### src/rtl/iwdg_pkg.sv
// -----------------------------------------------------------------------------
// iwdg_pkg
// Shared definitions for the IWDG Wishbone sequencer: the IWDG key values,
// register offsets relative to the IWDG base address, the sequencer state
// encoding and two small helpers describing the configure sequence order.
// -----------------------------------------------------------------------------
package iwdg_pkg;

   // Key register values understood by the IWDG.
   localparam logic [15:0] KEY_ACCESS = 16'h5555;  // unlock PR/RLR for writing
   localparam logic [15:0] KEY_RELOAD = 16'hAAAA;  // reload counter from RLR
   localparam logic [15:0] KEY_START  = 16'hCCCC;  // start the watchdog

   // Register offsets from the IWDG base address.
   localparam logic [31:0] KR_OFS  = 32'h0000_0000;
   localparam logic [31:0] PR_OFS  = 32'h0000_0004;
   localparam logic [31:0] RLR_OFS = 32'h0000_0008;

   typedef enum logic [3:0] {
      ST_IDLE,
      ST_UNLOCK,
      ST_WR_PR,
      ST_WR_RLR,
      ST_RD_RLR,
      ST_RELOAD,
      ST_START,
      ST_RUN,
      ST_KICK,
      ST_GAP
   } iwdg_state_e;

   // States in which a Wishbone transaction is outstanding.
   function automatic logic is_bus_state(input iwdg_state_e s);
      return !(s inside {ST_IDLE, ST_RUN, ST_GAP});
   endfunction

   // Where the FSM goes once the one-cycle gap after bus state s has elapsed.
   function automatic iwdg_state_e next_after(input iwdg_state_e s);
      case (s)
         ST_UNLOCK: return ST_WR_PR;
         ST_WR_PR:  return ST_WR_RLR;
         ST_WR_RLR: return ST_RD_RLR;
         ST_RD_RLR: return ST_RELOAD;
         ST_RELOAD: return ST_START;
         ST_START:  return ST_RUN;
         ST_KICK:   return ST_RUN;
         default:   return ST_IDLE;
      endcase
   endfunction

endpackage

### src/rtl/iwdg_wb_xfer.sv
// -----------------------------------------------------------------------------
// iwdg_wb_xfer
// Single Wishbone transaction engine. A launch pulse loads address, data and
// write enable and raises cyc/stb on the same clock edge. The request is held
// until ack_s2m is sampled or until stb has been high for TIMEOUT cycles
// without ack, whichever comes first; cyc/stb drop on that edge. The
// xfer_done / xfer_timeout strobes are combinational so the controlling FSM
// advances on the very edge the bus cycle ends. Read data is captured on ack.
//
// Ports
//   clk_m2s, rst_m2s   bus clock, asynchronous active-high reset
//   launch             start a transaction with req_adr / req_dat / req_we
//   adr_m2s .. stb_m2s registered Wishbone master outputs
//   dat_s2m, ack_s2m   Wishbone slave response
//   xfer_done          ack sampled this cycle (transaction completes)
//   xfer_timeout       final unacked cycle (transaction aborts)
//   rdata              read data captured on the last acked read
// -----------------------------------------------------------------------------
module iwdg_wb_xfer #(
   parameter int DW      = 16,
   parameter int TIMEOUT = 16
) (
   input  logic          clk_m2s,
   input  logic          rst_m2s,
   input  logic          launch,
   input  logic [31:0]   req_adr,
   input  logic [DW-1:0] req_dat,
   input  logic          req_we,
   output logic [31:0]   adr_m2s,
   output logic [DW-1:0] dat_m2s,
   output logic          we_m2s,
   output logic          cyc_m2s,
   output logic          stb_m2s,
   input  logic [DW-1:0] dat_s2m,
   input  logic          ack_s2m,
   output logic          xfer_done,
   output logic          xfer_timeout,
   output logic [DW-1:0] rdata
);

   localparam int            CW      = $clog2(TIMEOUT + 1);
   localparam logic [CW-1:0] TO_LAST = CW'(TIMEOUT - 1);

   logic          act_q,   act_d;
   logic [31:0]   adr_q,   adr_d;
   logic [DW-1:0] dat_q,   dat_d;
   logic          we_q,    we_d;
   logic [CW-1:0] cnt_q,   cnt_d;
   logic [DW-1:0] rdata_q, rdata_d;

   // An ack seen while no cycle is open is simply not looked at.
   assign xfer_done    = act_q & ack_s2m;
   // Counter counts unacked stb cycles already elapsed; the cycle in which it
   // reads TIMEOUT-1 is the last one allowed.
   assign xfer_timeout = act_q & ~ack_s2m & (cnt_q == TO_LAST);

   always_comb begin
      // NOTE: every variable gets its hold value first so no path through the
      // block leaves it unassigned; otherwise synthesis infers a latch.
      act_d   = act_q;
      adr_d   = adr_q;
      dat_d   = dat_q;
      we_d    = we_q;
      cnt_d   = cnt_q;
      rdata_d = rdata_q;
      if (launch) begin
         act_d = 1'b1;
         adr_d = req_adr;
         dat_d = req_dat;
         we_d  = req_we;
         cnt_d = '0;
      end else if (act_q) begin
         if (ack_s2m) begin
            act_d = 1'b0;
            if (!we_q) rdata_d = dat_s2m;
         end else begin
            cnt_d = cnt_q + 1'b1;
            if (cnt_q == TO_LAST) act_d = 1'b0;
         end
      end
   end

   // NOTE: flops are written with non-blocking assignments so every register
   // samples pre-edge values, independent of statement order.
   always_ff @(posedge clk_m2s or posedge rst_m2s) begin
      if (rst_m2s) begin
         act_q   <= 1'b0;
         adr_q   <= '0;
         dat_q   <= '0;
         we_q    <= 1'b0;
         cnt_q   <= '0;
         rdata_q <= '0;
      end else begin
         act_q   <= act_d;
         adr_q   <= adr_d;
         dat_q   <= dat_d;
         we_q    <= we_d;
         cnt_q   <= cnt_d;
         rdata_q <= rdata_d;
      end
   end

   assign adr_m2s = adr_q;
   assign dat_m2s = dat_q;
   assign we_m2s  = we_q;
   assign cyc_m2s = act_q;
   assign stb_m2s = act_q;
   assign rdata   = rdata_q;

endmodule

### src/rtl/iwdg_wb_sequencer.sv
// -----------------------------------------------------------------------------
// iwdg_wb_sequencer
// Wishbone master that configures, starts and refreshes the IWDG. On an
// accepted cfg_start it runs: unlock, write PR, write RLR, read back RLR,
// reload, start, with one idle bus cycle after every transaction. Once
// running, each (coalesced) kick request becomes one reload-key write.
//
// Ports
//   clk_m2s, rst_m2s    bus clock, asynchronous active-high reset
//   cfg_start           pulse: run the configure sequence (IDLE or RUN only)
//   cfg_pr, cfg_rlr     prescaler / reload values, latched on accepted start
//   kick                pulse: request a watchdog refresh
//   adr_m2s .. stb_m2s  Wishbone master outputs
//   dat_s2m, ack_s2m    Wishbone slave response
//   busy                a configure step or kick transaction is in progress
//   running             watchdog started and refreshable
//   done                one-cycle pulse when the configure sequence completes
//   err                 sticky timeout / readback-mismatch flag
//   refresh_cnt         completed kick writes, wraps at 255
// -----------------------------------------------------------------------------
module iwdg_wb_sequencer
   import iwdg_pkg::*;
#(
   parameter int          IWDG_KR_SIZE  = 16,
   parameter int          IWDG_PR_SIZE  = 3,
   parameter int          IWDG_RLR_SIZE = 12,
   parameter logic [31:0] BASE_ADR      = 32'h0100_0000,
   parameter logic [31:0] IWDG_KR_ADR   = BASE_ADR + KR_OFS,
   parameter logic [31:0] IWDG_PR_ADR   = BASE_ADR + PR_OFS,
   parameter logic [31:0] IWDG_RLR_ADR  = BASE_ADR + RLR_OFS,
   parameter int          ACK_TIMEOUT   = 16
) (
   input  logic                     clk_m2s,
   input  logic                     rst_m2s,
   input  logic                     cfg_start,
   input  logic [IWDG_PR_SIZE-1:0]  cfg_pr,
   input  logic [IWDG_RLR_SIZE-1:0] cfg_rlr,
   input  logic                     kick,
   output logic [31:0]              adr_m2s,
   output logic [IWDG_KR_SIZE-1:0]  dat_m2s,
   output logic                     we_m2s,
   output logic                     cyc_m2s,
   output logic                     stb_m2s,
   input  logic [IWDG_KR_SIZE-1:0]  dat_s2m,
   input  logic                     ack_s2m,
   output logic                     busy,
   output logic                     running,
   output logic                     done,
   output logic                     err,
   output logic [7:0]               refresh_cnt
);

   iwdg_state_e              state_q,   state_d;
   iwdg_state_e              last_q,    last_d;     // bus state preceding GAP
   logic                     pending_q, pending_d;
   logic [IWDG_PR_SIZE-1:0]  cfg_pr_q,  cfg_pr_d;
   logic [IWDG_RLR_SIZE-1:0] cfg_rlr_q, cfg_rlr_d;
   logic                     err_q,     err_d;
   logic                     running_q, running_d;
   logic                     done_q,    done_d;
   logic                     busy_q,    busy_d;
   logic [7:0]               refresh_q, refresh_d;

   logic                     accept;
   logic                     launch;
   logic [31:0]              req_adr;
   logic [IWDG_KR_SIZE-1:0]  req_dat;
   logic                     req_we;
   logic                     xfer_done;
   logic                     xfer_timeout;
   logic [IWDG_KR_SIZE-1:0]  rdata;
   logic                     unused_rdata;

   // Only the low IWDG_RLR_SIZE bits of the readback take part in the check.
   assign unused_rdata = ^rdata;

   // ---------------------------------------------------------------- FSM ---
   always_comb begin
      state_d   = state_q;
      last_d    = last_q;
      pending_d = pending_q;
      cfg_pr_d  = cfg_pr_q;
      cfg_rlr_d = cfg_rlr_q;
      err_d     = err_q;
      running_d = running_q;
      refresh_d = refresh_q;
      done_d    = 1'b0;

      accept = cfg_start && (state_q == ST_IDLE || state_q == ST_RUN);

      case (state_q)
         ST_IDLE, ST_RUN: begin
            if (accept) begin
               // A new start wins over any pending kick.
               state_d   = ST_UNLOCK;
               cfg_pr_d  = cfg_pr;
               cfg_rlr_d = cfg_rlr;
               err_d     = 1'b0;
               running_d = 1'b0;
               refresh_d = '0;
               pending_d = 1'b0;
            end else if (state_q == ST_RUN && pending_q) begin
               state_d   = ST_KICK;
               pending_d = 1'b0;
            end
         end

         ST_GAP: begin
            if (last_q == ST_RD_RLR &&
                rdata[IWDG_RLR_SIZE-1:0] != cfg_rlr_q) begin
               // Readback disagrees: never reload or start the watchdog.
               err_d   = 1'b1;
               state_d = ST_IDLE;
            end else begin
               state_d = next_after(last_q);
               if (last_q == ST_START) begin
                  running_d = 1'b1;
                  done_d    = 1'b1;
               end
            end
         end

         default: begin  // bus states
            if (xfer_done) begin
               state_d = ST_GAP;
               last_d  = state_q;
               if (state_q == ST_KICK) refresh_d = refresh_q + 8'd1;
            end else if (xfer_timeout) begin
               state_d   = ST_IDLE;
               err_d     = 1'b1;
               running_d = 1'b0;
               pending_d = 1'b0;
            end
         end
      endcase

      // Kicks coalesce into a single pending flag; they mean nothing before
      // a sequence has been started, and an accepted start or abort drops them.
      if (kick && state_q != ST_IDLE && !accept && !xfer_timeout)
         pending_d = 1'b1;

      busy_d = !(state_d inside {ST_IDLE, ST_RUN});
   end

   // Request fields follow the state being entered, so the transaction
   // engine raises cyc/stb on the same edge as the FSM transition.
   always_comb begin
      req_adr = IWDG_KR_ADR;
      req_dat = '0;
      req_we  = 1'b1;
      case (state_d)
         ST_UNLOCK: req_dat = IWDG_KR_SIZE'(KEY_ACCESS);
         ST_WR_PR: begin
            req_adr = IWDG_PR_ADR;
            req_dat = IWDG_KR_SIZE'(cfg_pr_q);
         end
         ST_WR_RLR: begin
            req_adr = IWDG_RLR_ADR;
            req_dat = IWDG_KR_SIZE'(cfg_rlr_q);
         end
         ST_RD_RLR: begin
            req_adr = IWDG_RLR_ADR;
            req_we  = 1'b0;
         end
         ST_RELOAD, ST_KICK: req_dat = IWDG_KR_SIZE'(KEY_RELOAD);
         ST_START:           req_dat = IWDG_KR_SIZE'(KEY_START);
         default: ;
      endcase
      launch = is_bus_state(state_d) && (state_d != state_q);
   end

   always_ff @(posedge clk_m2s or posedge rst_m2s) begin
      if (rst_m2s) begin
         state_q   <= ST_IDLE;
         last_q    <= ST_IDLE;
         pending_q <= 1'b0;
         cfg_pr_q  <= '0;
         cfg_rlr_q <= '0;
         err_q     <= 1'b0;
         running_q <= 1'b0;
         done_q    <= 1'b0;
         busy_q    <= 1'b0;
         refresh_q <= '0;
      end else begin
         state_q   <= state_d;
         last_q    <= last_d;
         pending_q <= pending_d;
         cfg_pr_q  <= cfg_pr_d;
         cfg_rlr_q <= cfg_rlr_d;
         err_q     <= err_d;
         running_q <= running_d;
         done_q    <= done_d;
         busy_q    <= busy_d;
         refresh_q <= refresh_d;
      end
   end

   // ------------------------------------------------- transaction engine ---
   iwdg_wb_xfer #(
      .DW      (IWDG_KR_SIZE),
      .TIMEOUT (ACK_TIMEOUT)
   ) u_xfer (
      .clk_m2s      (clk_m2s),
      .rst_m2s      (rst_m2s),
      .launch       (launch),
      .req_adr      (req_adr),
      .req_dat      (req_dat),
      .req_we       (req_we),
      .adr_m2s      (adr_m2s),
      .dat_m2s      (dat_m2s),
      .we_m2s       (we_m2s),
      .cyc_m2s      (cyc_m2s),
      .stb_m2s      (stb_m2s),
      .dat_s2m      (dat_s2m),
      .ack_s2m      (ack_s2m),
      .xfer_done    (xfer_done),
      .xfer_timeout (xfer_timeout),
      .rdata        (rdata)
   );

   assign busy        = busy_q;
   assign running     = running_q;
   assign done        = done_q;
   assign err         = err_q;
   assign refresh_cnt = refresh_q;

endmodule

### config.mk
export PLATFORM = ihp-sg13g2
export DESIGN_NAME = iwdg_wb_sequencer
export DESIGN_NICKNAME = d
export VERILOG_FILES = /design/src/rtl/iwdg_pkg.sv /design/src/rtl/iwdg_wb_xfer.sv /design/src/rtl/iwdg_wb_sequencer.sv
export SDC_FILE = /design/constraint.sdc
export NUM_CORES = 1
export LEC_CHECK = 0
export BUFFER_PORTS_ARGS = -buffer_cell sg13g2_buf_2
export CORE_MARGIN = 18
export CORE_UTILIZATION = 45
export CTS_CLUSTER_SIZE = 6
export DETAILED_ROUTE_END_ITERATION = 12
export PLACE_DENSITY_LB_ADDON = 0.08
export SLEW_MARGIN = 15
export SYNTH_ARGS = -nofsm -noshare
export SYNTH_HDL_FRONTEND = slang
export SYNTH_SLANG_ARGS = --single-unit
### constraint.sdc
create_clock -name clk_m2s -period 4.5 [get_ports clk_m2s]
set_input_delay 0.45 -clock clk_m2s [delete_from_list [all_inputs] [get_ports clk_m2s]]
set_output_delay 0.45 -clock clk_m2s [all_outputs]
set_load 0.02 [all_outputs]
==> results of run 1 <==
==> power groups by stage <==
stage	Sequential (W)	Clock, W	Combinational (W)
2_1_floorplan	0.00142	0	0.000999
3_3_place_gp	0.00141	0	0.00126
3_5_place_dp	0.00142	0	0.00126
4_1_cts	0.00141	0.000464	0.00127
5_1_grt	0.00143	0.000492	0.00142
6_report	0.00140	0.000453	0.00126
==> layout make-up <==
class                           instances  share of cell area, %
Clock buffer                           17                   4.44
Inverter                               29                   1.79
Sequential cell                        74                   41.1
Clock inverter                          6                  0.370
Multi-Input combinational cell        319                   40.3
Tie cell                               29                   2.38
Timing Repair Buffer                  102                   9.72
==> cells in the mapped netlist (3+ instances only) <==
| cell type | count | share of area [%] |
|---|---|---|
| sg13g2_buf_4 | 5 | 0.91 |
| sg13g2_nand2_1 | 23 | 2.1 |
| sg13g2_or2_1 | 6 | 0.68 |
| sg13g2_a21oi_2 | 3 | 0.54 |
| sg13g2_nor3_1 | 7 | 0.79 |
| sg13g2_inv_1 | 29 | 2.0 |
| sg13g2_nand2b_1 | 18 | 2.0 |
| sg13g2_a21oi_1 | 16 | 1.8 |
| sg13g2_xor2_1 | 4 | 0.72 |
| sg13g2_mux2_1 | 35 | 7.9 |
| sg13g2_xnor2_1 | 14 | 2.5 |
| sg13g2_and4_1 | 5 | 0.91 |
| sg13g2_and2_1 | 23 | 2.6 |
| sg13g2_o21ai_1 | 40 | 4.5 |
| sg13g2_buf_2 | 12 | 1.4 |
| sg13g2_nor2_1 | 25 | 2.3 |
| sg13g2_nor2b_1 | 8 | 0.91 |
| sg13g2_and3_1 | 6 | 0.95 |
| sg13g2_buf_1 | 48 | 4.3 |
| sg13g2_nand4_1 | 23 | 3.1 |
| sg13g2_a21o_1 | 5 | 0.79 |
| sg13g2_a221oi_1 | 26 | 4.7 |
| sg13g2_nand3_1 | 19 | 2.2 |
| sg13g2_dfrbpq_1 | 74 | 45 |
| sg13g2_buf_8 | 6 | 1.8 |
==> cell families (layout without fill, tap and decap cells) <==
kind of cell           Yosys count  count (layout)  share of synthesized area (%)
AND/OR/NAND/NOR                174             174                           20.5
flip-flops                      74              74                           45.2
multiplexers                    35              35                           7.92
AO/OA/AOI/OAI                   92              92                           12.7
XOR/XNOR                        18              18                           3.26
other                            1              29                         0.0905
buffers and inverters          100             154                           10.3
==> cell usage in the layout (no fill, tap or decap), drive strengths merged, types with 14 or more instances in the layout <==
cell type	instances
a21oi	19
a221oi	26
and2	23
buf	119
dfrbpq	74
inv	35
mux2	35
nand2	23
nand2b	18
nand3	19
nand4	23
nor2	26
o21ai	40
tielo	29
xnor2	14
==> state kept, by name, indices dropped and copies added (netlist names), 3 cells and up <==
signal,cells
u_xfer.cnt_q,5
state_q,4
refresh_cnt,8
u_xfer.adr_m2s,3
cfg_rlr_q,12
u_xfer.rdata,12
u_xfer.dat_m2s,16
last_q,4
cfg_pr_q,3
==> routing by layer <==
metal	vias to the layer above	share of wire [%]	global-route usage [%]	routed length (um)
Metal5	-	0	0	0
Metal4	0	2.5	0	388
Metal3	78	46	12.4	7240
Metal2	1565	52	18.9	8110
Metal1	1886	-	-	-
==> tightest hold or removal path: cells and delay by family (launching register included) <==
family / cells / cell delay, ns
AND/OR/NAND/NOR: 1 / 0.04
AO/OA/AOI/OAI: 1 / 0.05
flip-flops: 1 / 0.18
==> worst paths after layout <==
check                                     from                 end  slack, ns
worst max register to register  u_xfer.cyc_m2s     u_xfer.rdata[2]       1.89
max in group asynchronous              rst_m2s  u_xfer.dat_m2s[11]       3.32
worst max-delay path            u_xfer.cyc_m2s     u_xfer.rdata[2]       1.89
min in group asynchronous              rst_m2s     u_xfer.rdata[0]       0.40
worst min register to register             err                 err       0.30
worst min-delay path                       err                 err       0.30
==> per-stage QoR <==
step           hold slack (ns)  area, sq um  total power (W)  worst slack [ns]
3_5_place_dp             0.278         8410          0.00268              1.67
4_1_cts                  0.289         8830          0.00314              1.90
3_3_place_gp             0.280         8410          0.00267              1.71
6_report                 0.295         8830          0.00312              1.89
5_1_grt                  0.256         8830          0.00335              1.59
2_1_floorplan            0.285         8220          0.00242              2.55
==> results.cfg, run 1 <==
[yosys]
synth_instances = 494
syn-mean-instance-area_sq_um = 16.2
synth.ff_latch_count = 74
synth-seq-area-share_pct = 45.2
syn-cell-area_sq_um = 8020
yosys_most_used_dff = sg13g2_dfrbpq_1
yosysWarningCount = 1
synth_cell_type_count = 35

[die]
die-width_um = 169
dieArea_sq_um = 28700
std_cell_rows = 35
die_y_um = 169
core_region_area_sq_um = 17600
tapcell.inserted = 0
starting_utilization_of_the_core_area_pct = 45.6
top_level_ports = 99

[critical_path]
crit_type = flip-flop to flip-flop
critical_path_arrival_ns = 2.82
cp_slowest_stage_delay_ns = 0.55
worstPathRequired_ns = 4.71
crit_path_max_delay_family = simple AND/OR/NAND/NOR gates
critical_path_cell_count = 8
timing.critical_path.cells = nor2b_1, nand3_1, nand4_1, and2_1, a21oi_2, a221oi_1, buf_1, mux2_1
worstPathBufferInverterCount = 1
timing.critical_path.to_type = flip-flop
worst-r2r-cell-count = 8
worst_setup_path_start_kind = flip-flop
worst-path-max-fanout = 8
critical-path-slowest-cell = sg13g2_a221oi_1

[clocking]
clock_latency_ns = 0.34
quantity_of_gates_resized_following_cts = 0
path_clk_slew_ns = 0.03
cts_tree = built
tritoncts_num_sinks = 74
max-clock-path-buffers = 2
h-tree-depth = 4
cts_root_buf = sg13g2_buf_4
cts_hold_buf = 0
post-cts-setup-buffers = 0
cts_buffers = 17

[sta]
period_share_pct = 57.9
max_freq_mhz = 384
final_setup_violations = 0
worst_slew_pin_slew_ns = 0.610
period_needed_ns = 2.61
finalHoldViolations = 0
finalSetupTns_ns = 0
clock_skew_ns = 0.0106
drv_fanout = 1
total_count_of_max_transition_violations_in_the_final_report = 0
rsz0062_at_grt = no
timing.max_slew.rel_slack_pct = 75.7

[layout]
num-nets-final = 608
final-instance-count-excl-fill = 576
layout-area-overhead-vs-synth_pct = 10.2
footprint_of_the_multi_input_gates_sq_um = 3550
regArea_sq_um = 3630
finished_core_util_pct = 50.2
layout.filler_cells = 1047
antenna_cells = 0
final_layout_size_suffix_gt1_share_pct = 15.6

[status]
status = complete, but fails checks
failed_checks = max-fanout violations

[global_routing]
maximum_number_of_pins_on_one_net_before_global_route_repair = 17
antenna_found_initial = 0
vias_in_the_first_global_route = 3718
globalRoute.totalOverflow = 0
grt_pass1_wl_um = 24900
globalRouteTotalUtil_pct = 7.65

[pwr]
p_per_area_nw_per_um2 = 353
switchingPower_w = 0.00104
internal-power_w = 0.00208
worst_ir_drop_vdd_mv = 5.14
clock_power_share_pct = 14.5
power.combinational.fraction_pct = 40.5
swShare_pct = 33.4
seq_power_share_pct = 45.0
leakage_nw = 586

[min_path]
hold_path_depth = 2
class_of_the_tightest_hold_or_removal_check = flip-flop to flip-flop

[routing]
drt-total-wl_um = 15700
post_drt_wl_per_cell_um = 27.3
detail-route-antenna-nets = 0
routed_via_density = 6.13
drtIter0Drc = 193
first_pass_iters = 4
vias = 3529
detail_route.drc_violations = 0

[placement]
hpwl_um = 12500
place.port_buffers = 65
place.detailed.instances = 553
place_congestion = 0.535

[run]
drv_cap = 0
(Power assumes the default switching activity.)
==> run 2: changes to the inputs <==
--- a/config.mk
+++ b/config.mk
@@ -5,6 +5,7 @@
 export SDC_FILE = /design/constraint.sdc
 export NUM_CORES = 1
 export LEC_CHECK = 0
+export ABC_AREA = 1
 export BUFFER_PORTS_ARGS = -buffer_cell sg13g2_buf_2
 export CORE_MARGIN = 18
 export CORE_UTILIZATION = 45
==> constraint.sdc (replaced) <==
create_clock -name clk_m2s -period 2.5 [get_ports clk_m2s]
set_input_delay 0.25 -clock clk_m2s [delete_from_list [all_inputs] [get_ports clk_m2s]]
set_output_delay 0.25 -clock clk_m2s [all_outputs]
set_load 0.02 [all_outputs]
==> results.cfg, run 2 <==
[status]
status = complete, but fails checks
failed_checks = max-fanout violations

[routing]
post_drt_wl_per_cell_um = 22.6
detail_route.drc_violations = 0
drtIter0Drc = 125
detail-route-antenna-nets = 0
first_pass_iters = 4
drt-total-wl_um = 12600
vias = 2978
routed_via_density = 5.35

[yosys]
yosys_most_used_dff = sg13g2_dfrbpq_1
synthTopCellsByArea = sg13g2_dfrbpq_1, sg13g2_nand2_1, sg13g2_nor2_1
syn-mean-instance-area_sq_um = 15.4
synth.ff_latch_count = 74
syn-cell-area_sq_um = 6950
synthMostInstantiatedCell = sg13g2_nand2_1
synth_instances = 452
yosysTopAreaCellShare_pct = 52.1
synth_cell_type_count = 28
synthDominantAreaCellType = sg13g2_dfrbpq_1
synth-seq-area-share_pct = 52.1
synth.cells.most_frequent = sg13g2_nand2_1, sg13g2_dfrbpq_1, sg13g2_nor2_1
yosysWarningCount = 1

[layout]
layout.cells.most_common = sg13g2_nand2_1
layout.cells.most_common_list = sg13g2_nand2_1, sg13g2_dfrbpq_1, sg13g2_buf_2
final_layout_size_suffix_gt1_share_pct = 22.4
antenna_cells = 0
design_area_sq_um = 8030
layout-area-overhead-vs-synth_pct = 15.4
largest_register_ffs = 16
num-nets-final = 589

[sta]
worst_hold_slack_ns = 0.0884
max_freq_mhz = 470
rsz0062_at_grt = no
total_count_of_max_transition_violations_in_the_final_report = 0
period_share_pct = 85.0
final.setup.worst_slack_ns = 0.374
timing.max_slew.rel_slack_pct = 87.9
period_needed_ns = 2.13
drv_fanout = 1
finalSetupTns_ns = 0
worst_slew_pin_slew_ns = 0.303
clock_skew_ns = 0.00591
finalHoldViolations = 0
final_setup_violations = 0

[critical_path]
timing.reg2reg.setup_slack_ns = 0.37
timing.critical_path.to_type = flip-flop
crit_type = flip-flop to flip-flop
worst-path-max-fanout = 8
worstPathRequired_ns = 2.71
critical_path_arrival_ns = 2.33
worst_setup_path_start_kind = flip-flop

[placement]
place.port_buffers = 65
post_dp_cell_area_sq_um = 7570
pre_cts_ws_ns = 0.216
hpwl_um = 10100
place_congestion = 0.525

[clocking]
cts_root_buf = sg13g2_buf_4
cts_hold_buf = 0
cts_buffers = 17
h-tree-depth = 4
path_clk_slew_ns = 0.03
tritoncts_num_sinks = 74
max-clock-path-buffers = 2
cts_tree = built
clock_latency_ns = 0.33

[pwr]
leakage_nw = 471
p_per_area_nw_per_um2 = 628
worst_ir_drop_vdd_mv = 6.81

[die]
core_region_area_sq_um = 15000
tapcell.inserted = 0
dieArea_sq_um = 25700
die_y_um = 160
starting_utilization_of_the_core_area_pct = 46.4
top_level_ports = 99
std_cell_rows = 32
die-width_um = 160

[global_routing]
globalRouteTotalUtil_pct = 6.92
globalRoute.totalOverflow = 0
vias_in_the_first_global_route = 3206
maximum_number_of_pins_on_one_net_before_global_route_repair = 17
antenna_found_initial = 0
grt_pass1_wl_um = 20300

[min_path]
class_of_the_tightest_hold_or_removal_check = input port to flip-flop

[run]
drv_cap = 0
run 2: cell count changes after synthesis, moves of 15 or more:
| cell | change |
|---|---|
| sg13g2_mux2_1 | -23 |
| sg13g2_nand4_1 | -18 |
| sg13g2_buf_1 | -15 |
| sg13g2_nand2_1 | +67 |
| sg13g2_and2_1 | -21 |
| sg13g2_nor2_1 | +16 |
| sg13g2_a221oi_1 | -26 |
| sg13g2_nand2_2 | +27 |
| sg13g2_o21ai_1 | -16 |
run 2: final cells by class:
| type | count | area (sq um) |
|---|---|---|
| multi-input cells | 297 | 2730 |
| fillers | 875 | 6950 |
| clock buffers | 17 | 392 |
| inverters | 39 | 220 |
| repair buffers | 95 | 820 |
| clock inverters | 6 | 32.7 |
| flip-flops and latches | 74 | 3630 |
| tie cells | 29 | 210 |
run 2: where the power goes:
group / internal, W / switching, W / total (W)
Clock: 0.000489 / 0.000314 / 0.000803
Sequential: 0.00225 / 0.000210 / 0.00246
Combinational: 0.000689 / 0.00109 / 0.00178
Total: 0.00343 / 0.00161 / 0.00504
run 2: routing by layer:
layer | track usage [%] | wire length (um)
Metal2 | 16.0 | 6260
Metal3 | 12.1 | 6150
Metal4 | 0 | 156
Metal5 | 0 | 0
run 2: timing repair:
action                     CTS  global route
setup endpoints to repair    0            15
resized for setup            0             0
setup buffers                0             3
run 2: worst max-delay path: stages, from the launching register on:
cell	delay [ns]
sg13g2_dfrbpq_1	0.20
sg13g2_nor2b_1	0.17
sg13g2_nand3_1	0.30
sg13g2_nand2_2	0.09
sg13g2_nand3_1	0.12
sg13g2_nand2_2	0.09
sg13g2_nand3_1	0.21
sg13g2_nor2_2	0.11
sg13g2_nor2_2	0.05
sg13g2_nand3_1	0.05
sg13g2_buf_4	0.12
sg13g2_buf_1	0.17
sg13g2_buf_1	0.18
sg13g2_nor2_1	0.06
sg13g2_a21oi_1	0.07
run 2: per-stage QoR:
| step | power [W] | util, % | cells |
|---|---|---|---|
| after global routing | 0.00542 | 53.6 | 557 |
| after global placement | 0.00420 | 50.5 | 531 |
| final | 0.00504 | 53.6 | 557 |
| after floorplan | 0.00385 | - | 480 |
| after CTS | 0.00505 | 53.4 | 554 |
| after detailed placement | 0.00423 | 50.5 | 531 |
run 2: cells by family (layout without fill, tap and decap cells):
logic type	Yosys count	count (layout)	share of synthesized area [%]
buf+inv	80	157	8.58
simple gates	223	223	26.8
xor+xnor	12	12	2.50
compound gates	50	50	6.70
other cells	1	29	0.104
flops	74	74	52.1
mux	12	12	3.13
run 2: worst paths after layout:
kind | from | end | depth (start not counted)
min in group asynchronous | rst_m2s | u_xfer.cnt_q[0] | 2
worst max register to register | u_xfer.cyc_m2s | u_xfer.dat_m2s[2] | 14
worst min register to register | u_xfer.adr_m2s[24] | u_xfer.adr_m2s[24] | 1
worst max-delay path | u_xfer.cyc_m2s | u_xfer.dat_m2s[2] | 14
worst min-delay path | dat_s2m[10] | u_xfer.rdata[10] | 3
max in group asynchronous | rst_m2s | u_xfer.rdata[6] | 5
==> run 3: changes to the inputs <==
--- a/config.mk
+++ b/config.mk
@@ -11,7 +11,10 @@
 export CORE_UTILIZATION = 45
 export CTS_CLUSTER_SIZE = 6
 export DETAILED_ROUTE_END_ITERATION = 12
+export MAX_ROUTING_LAYER = Metal4
 export PLACE_DENSITY_LB_ADDON = 0.08
+export REMOVE_ABC_BUFFERS = 1
+export SKIP_LAST_GASP = 1
 export SLEW_MARGIN = 15
 export SYNTH_ARGS = -nofsm -noshare
 export SYNTH_HDL_FRONTEND = slang
==> results.cfg, run 3 (synthesis results as in run 2) <==
[routing]
drt-total-wl_um = 12800
drtIter0Drc = 116
detail-route-antenna-nets = 0
vias = 3019
routed_via_density = 5.46
first_pass_iters = 4
detail_route.drc_violations = 0
post_drt_wl_per_cell_um = 23.2

[critical_path]
timing.reg2reg.setup_slack_ns = 0.34
crit_type = flip-flop to flip-flop
crit_path_max_delay_family = simple AND/OR/NAND/NOR gates
setup.worst_path.start = u_xfer.cyc_m2s
timing.critical_path.to_type = flip-flop
cp_slowest_stage_delay_ns = 0.33
worstPathBufferInverterCount = 3
worst-path-max-fanout = 8
worst-r2r-cell-count = 13
critical_path_cell_count = 13
reg_to_reg_critical_path_endpoint = u_xfer.dat_m2s[14]
critical_path.most_common_cell = sg13g2_nand3_1
critical_path_arrival_ns = 2.36
critical_path.reg2reg.startpoint = u_xfer.cyc_m2s
timing.critical_path.cells = nor2b_1, nand3_1, nand3_1, nand2_1, nor2b_1, inv_1, nand2_1, nor2_1, nor2_2, nand3_1, buf_1, buf_1, o21ai_1
critical-path-slowest-cell = sg13g2_nand3_1
worst_setup_path_start_kind = flip-flop
critPathCapture = u_xfer.dat_m2s[14]
worstPathRequired_ns = 2.70

[status]
status = complete, but fails checks
failed_checks = max-fanout violations

[sta]
timing.max_slew.rel_slack_pct = 84.7
clock_skew_ns = 0.00263
rsz0062_at_grt = no
period_share_pct = 86.3
finalHoldViolations = 0
period_needed_ns = 2.16
final_setup_violations = 0
total_count_of_max_transition_violations_in_the_final_report = 0
worst_slew_pin_slew_ns = 0.383
max_freq_mhz = 464
drv_fanout = 1
finalSetupTns_ns = 0

[min_path]
class_of_the_tightest_hold_or_removal_check = input port to flip-flop

[placement]
hpwl_um = 10300
post_dp_cell_area_sq_um = 7560
place.port_buffers = 65
place_congestion = 0.646

[pwr]
worst_ir_drop_vdd_mv = 11.1
leakage_nw = 473
p_per_area_nw_per_um2 = 627

[die]
die-width_um = 160
top_level_ports = 99
die_y_um = 160
core_region_area_sq_um = 15000
starting_utilization_of_the_core_area_pct = 46.4
dieArea_sq_um = 25700
tapcell.inserted = 0
std_cell_rows = 32

[clocking]
clock_latency_ns = 0.33
max-clock-path-buffers = 2
post-cts-setup-buffers = 0
cts_tree = built
quantity_of_gates_resized_following_cts = 0
path_clk_slew_ns = 0.03
cts_root_buf = sg13g2_buf_4
h-tree-depth = 4
cts_buffers = 17
tritoncts_num_sinks = 74
cts_hold_buf = 0

[layout]
antenna_cells = 0
layout.filler_cells = 880
final_layout_size_suffix_gt1_share_pct = 22.1
layout-area-overhead-vs-synth_pct = 14.8
largest_register_ffs = 16
design_area_sq_um = 7990
layout.cells.most_common = sg13g2_nand2_1
num-nets-final = 585
layout.cells.most_common_list = sg13g2_nand2_1, sg13g2_dfrbpq_1, sg13g2_buf_2

[run]
drv_cap = 0

[global_routing]
globalRouteTotalUtil_pct = 9.89
globalRoute.totalOverflow = 0
vias_in_the_first_global_route = 3279
maximum_number_of_pins_on_one_net_before_global_route_repair = 17
grt_pass1_wl_um = 20700
antenna_found_initial = 0
[run 3: cell count changes in the layout (fill, tap and decap cells not counted), sizes merged]
| cell | before | now |
|---|---|---|
| buf | 112 | 108 |
[run 3: area by class of cell]
| type | instances | area [sq um] | share of cell area [%] |
|---|---|---|---|
| clock inverter | 6 | 32.7 | 0.409 |
| timing repair buffer | 91 | 780 | 9.77 |
| tie | 29 | 210 | 2.64 |
| sequential | 74 | 3630 | 45.4 |
| clock buffer | 17 | 392 | 4.91 |
| multi-input combinational | 297 | 2730 | 34.1 |
| inverter | 39 | 220 | 2.75 |
[run 3: worst reg2reg max path: stages (launching register included)]
cell and delay (ns):
sg13g2_dfrbpq_1 0.21, sg13g2_nor2b_1 0.17, sg13g2_nand3_1 0.28, sg13g2_nand3_1 0.09, sg13g2_nand2_1 0.09, sg13g2_nor2b_1 0.13
sg13g2_inv_1 0.08, sg13g2_nand2_1 0.07, sg13g2_nor2_1 0.05, sg13g2_nor2_2 0.07, sg13g2_nand3_1 0.33, sg13g2_buf_1 0.20
sg13g2_buf_1 0.16, sg13g2_o21ai_1 0.11
[run 3: how the worst min path moves through the flow]
stage	cells after the start	startpoint	endpoint	slack [ns]
3_3_place_gp	1	u_xfer.adr_m2s[24]	u_xfer.adr_m2s[24]	0.27
2_1_floorplan	2	u_xfer.rdata[10]	u_xfer.rdata[10]	0.27
6_report	3	dat_s2m[10]	u_xfer.rdata[10]	0.09
3_5_place_dp	1	u_xfer.adr_m2s[24]	u_xfer.adr_m2s[24]	0.28
4_1_cts	3	dat_s2m[10]	u_xfer.rdata[10]	0.07
5_1_grt	3	dat_s2m[11]	u_xfer.rdata[11]	0.06
[run 3: layer usage]
layer	routed length (um)	part of all wire, %	vias to the layer above	GRT usage (%)
Metal1	-	-	1647	-
Metal2	6440	50	1343	16.9
Metal3	6250	49	29	12.1
Metal4	133	1.0	0	0
Metal5	0	0	-	-
[run 3: per-stage QoR]
| step | util (%) | total power (W) | hold slack [ns] | std cells | worst slack [ns] |
|---|---|---|---|---|---|
| 5_1_grt | 53.3 | 0.00536 | 0.0649 | 553 | 0.00798 |
| 4_1_cts | 53.3 | 0.00506 | 0.0741 | 553 | 0.282 |
| 3_3_place_gp | 50.5 | 0.00419 | 0.273 | 530 | 0.275 |
| 6_report | 53.3 | 0.00501 | 0.0878 | 553 | 0.344 |
| 3_5_place_dp | 50.5 | 0.00425 | 0.275 | 530 | 0.247 |
| 2_1_floorplan | - | 0.00364 | 0.274 | 439 | -0.274 |
[run 3: report_power, final]
group | switching, W | internal [W]
Combinational | 0.00110 | 0.000646
Clock | 0.000318 | 0.000489
Sequential | 0.000206 | 0.00225
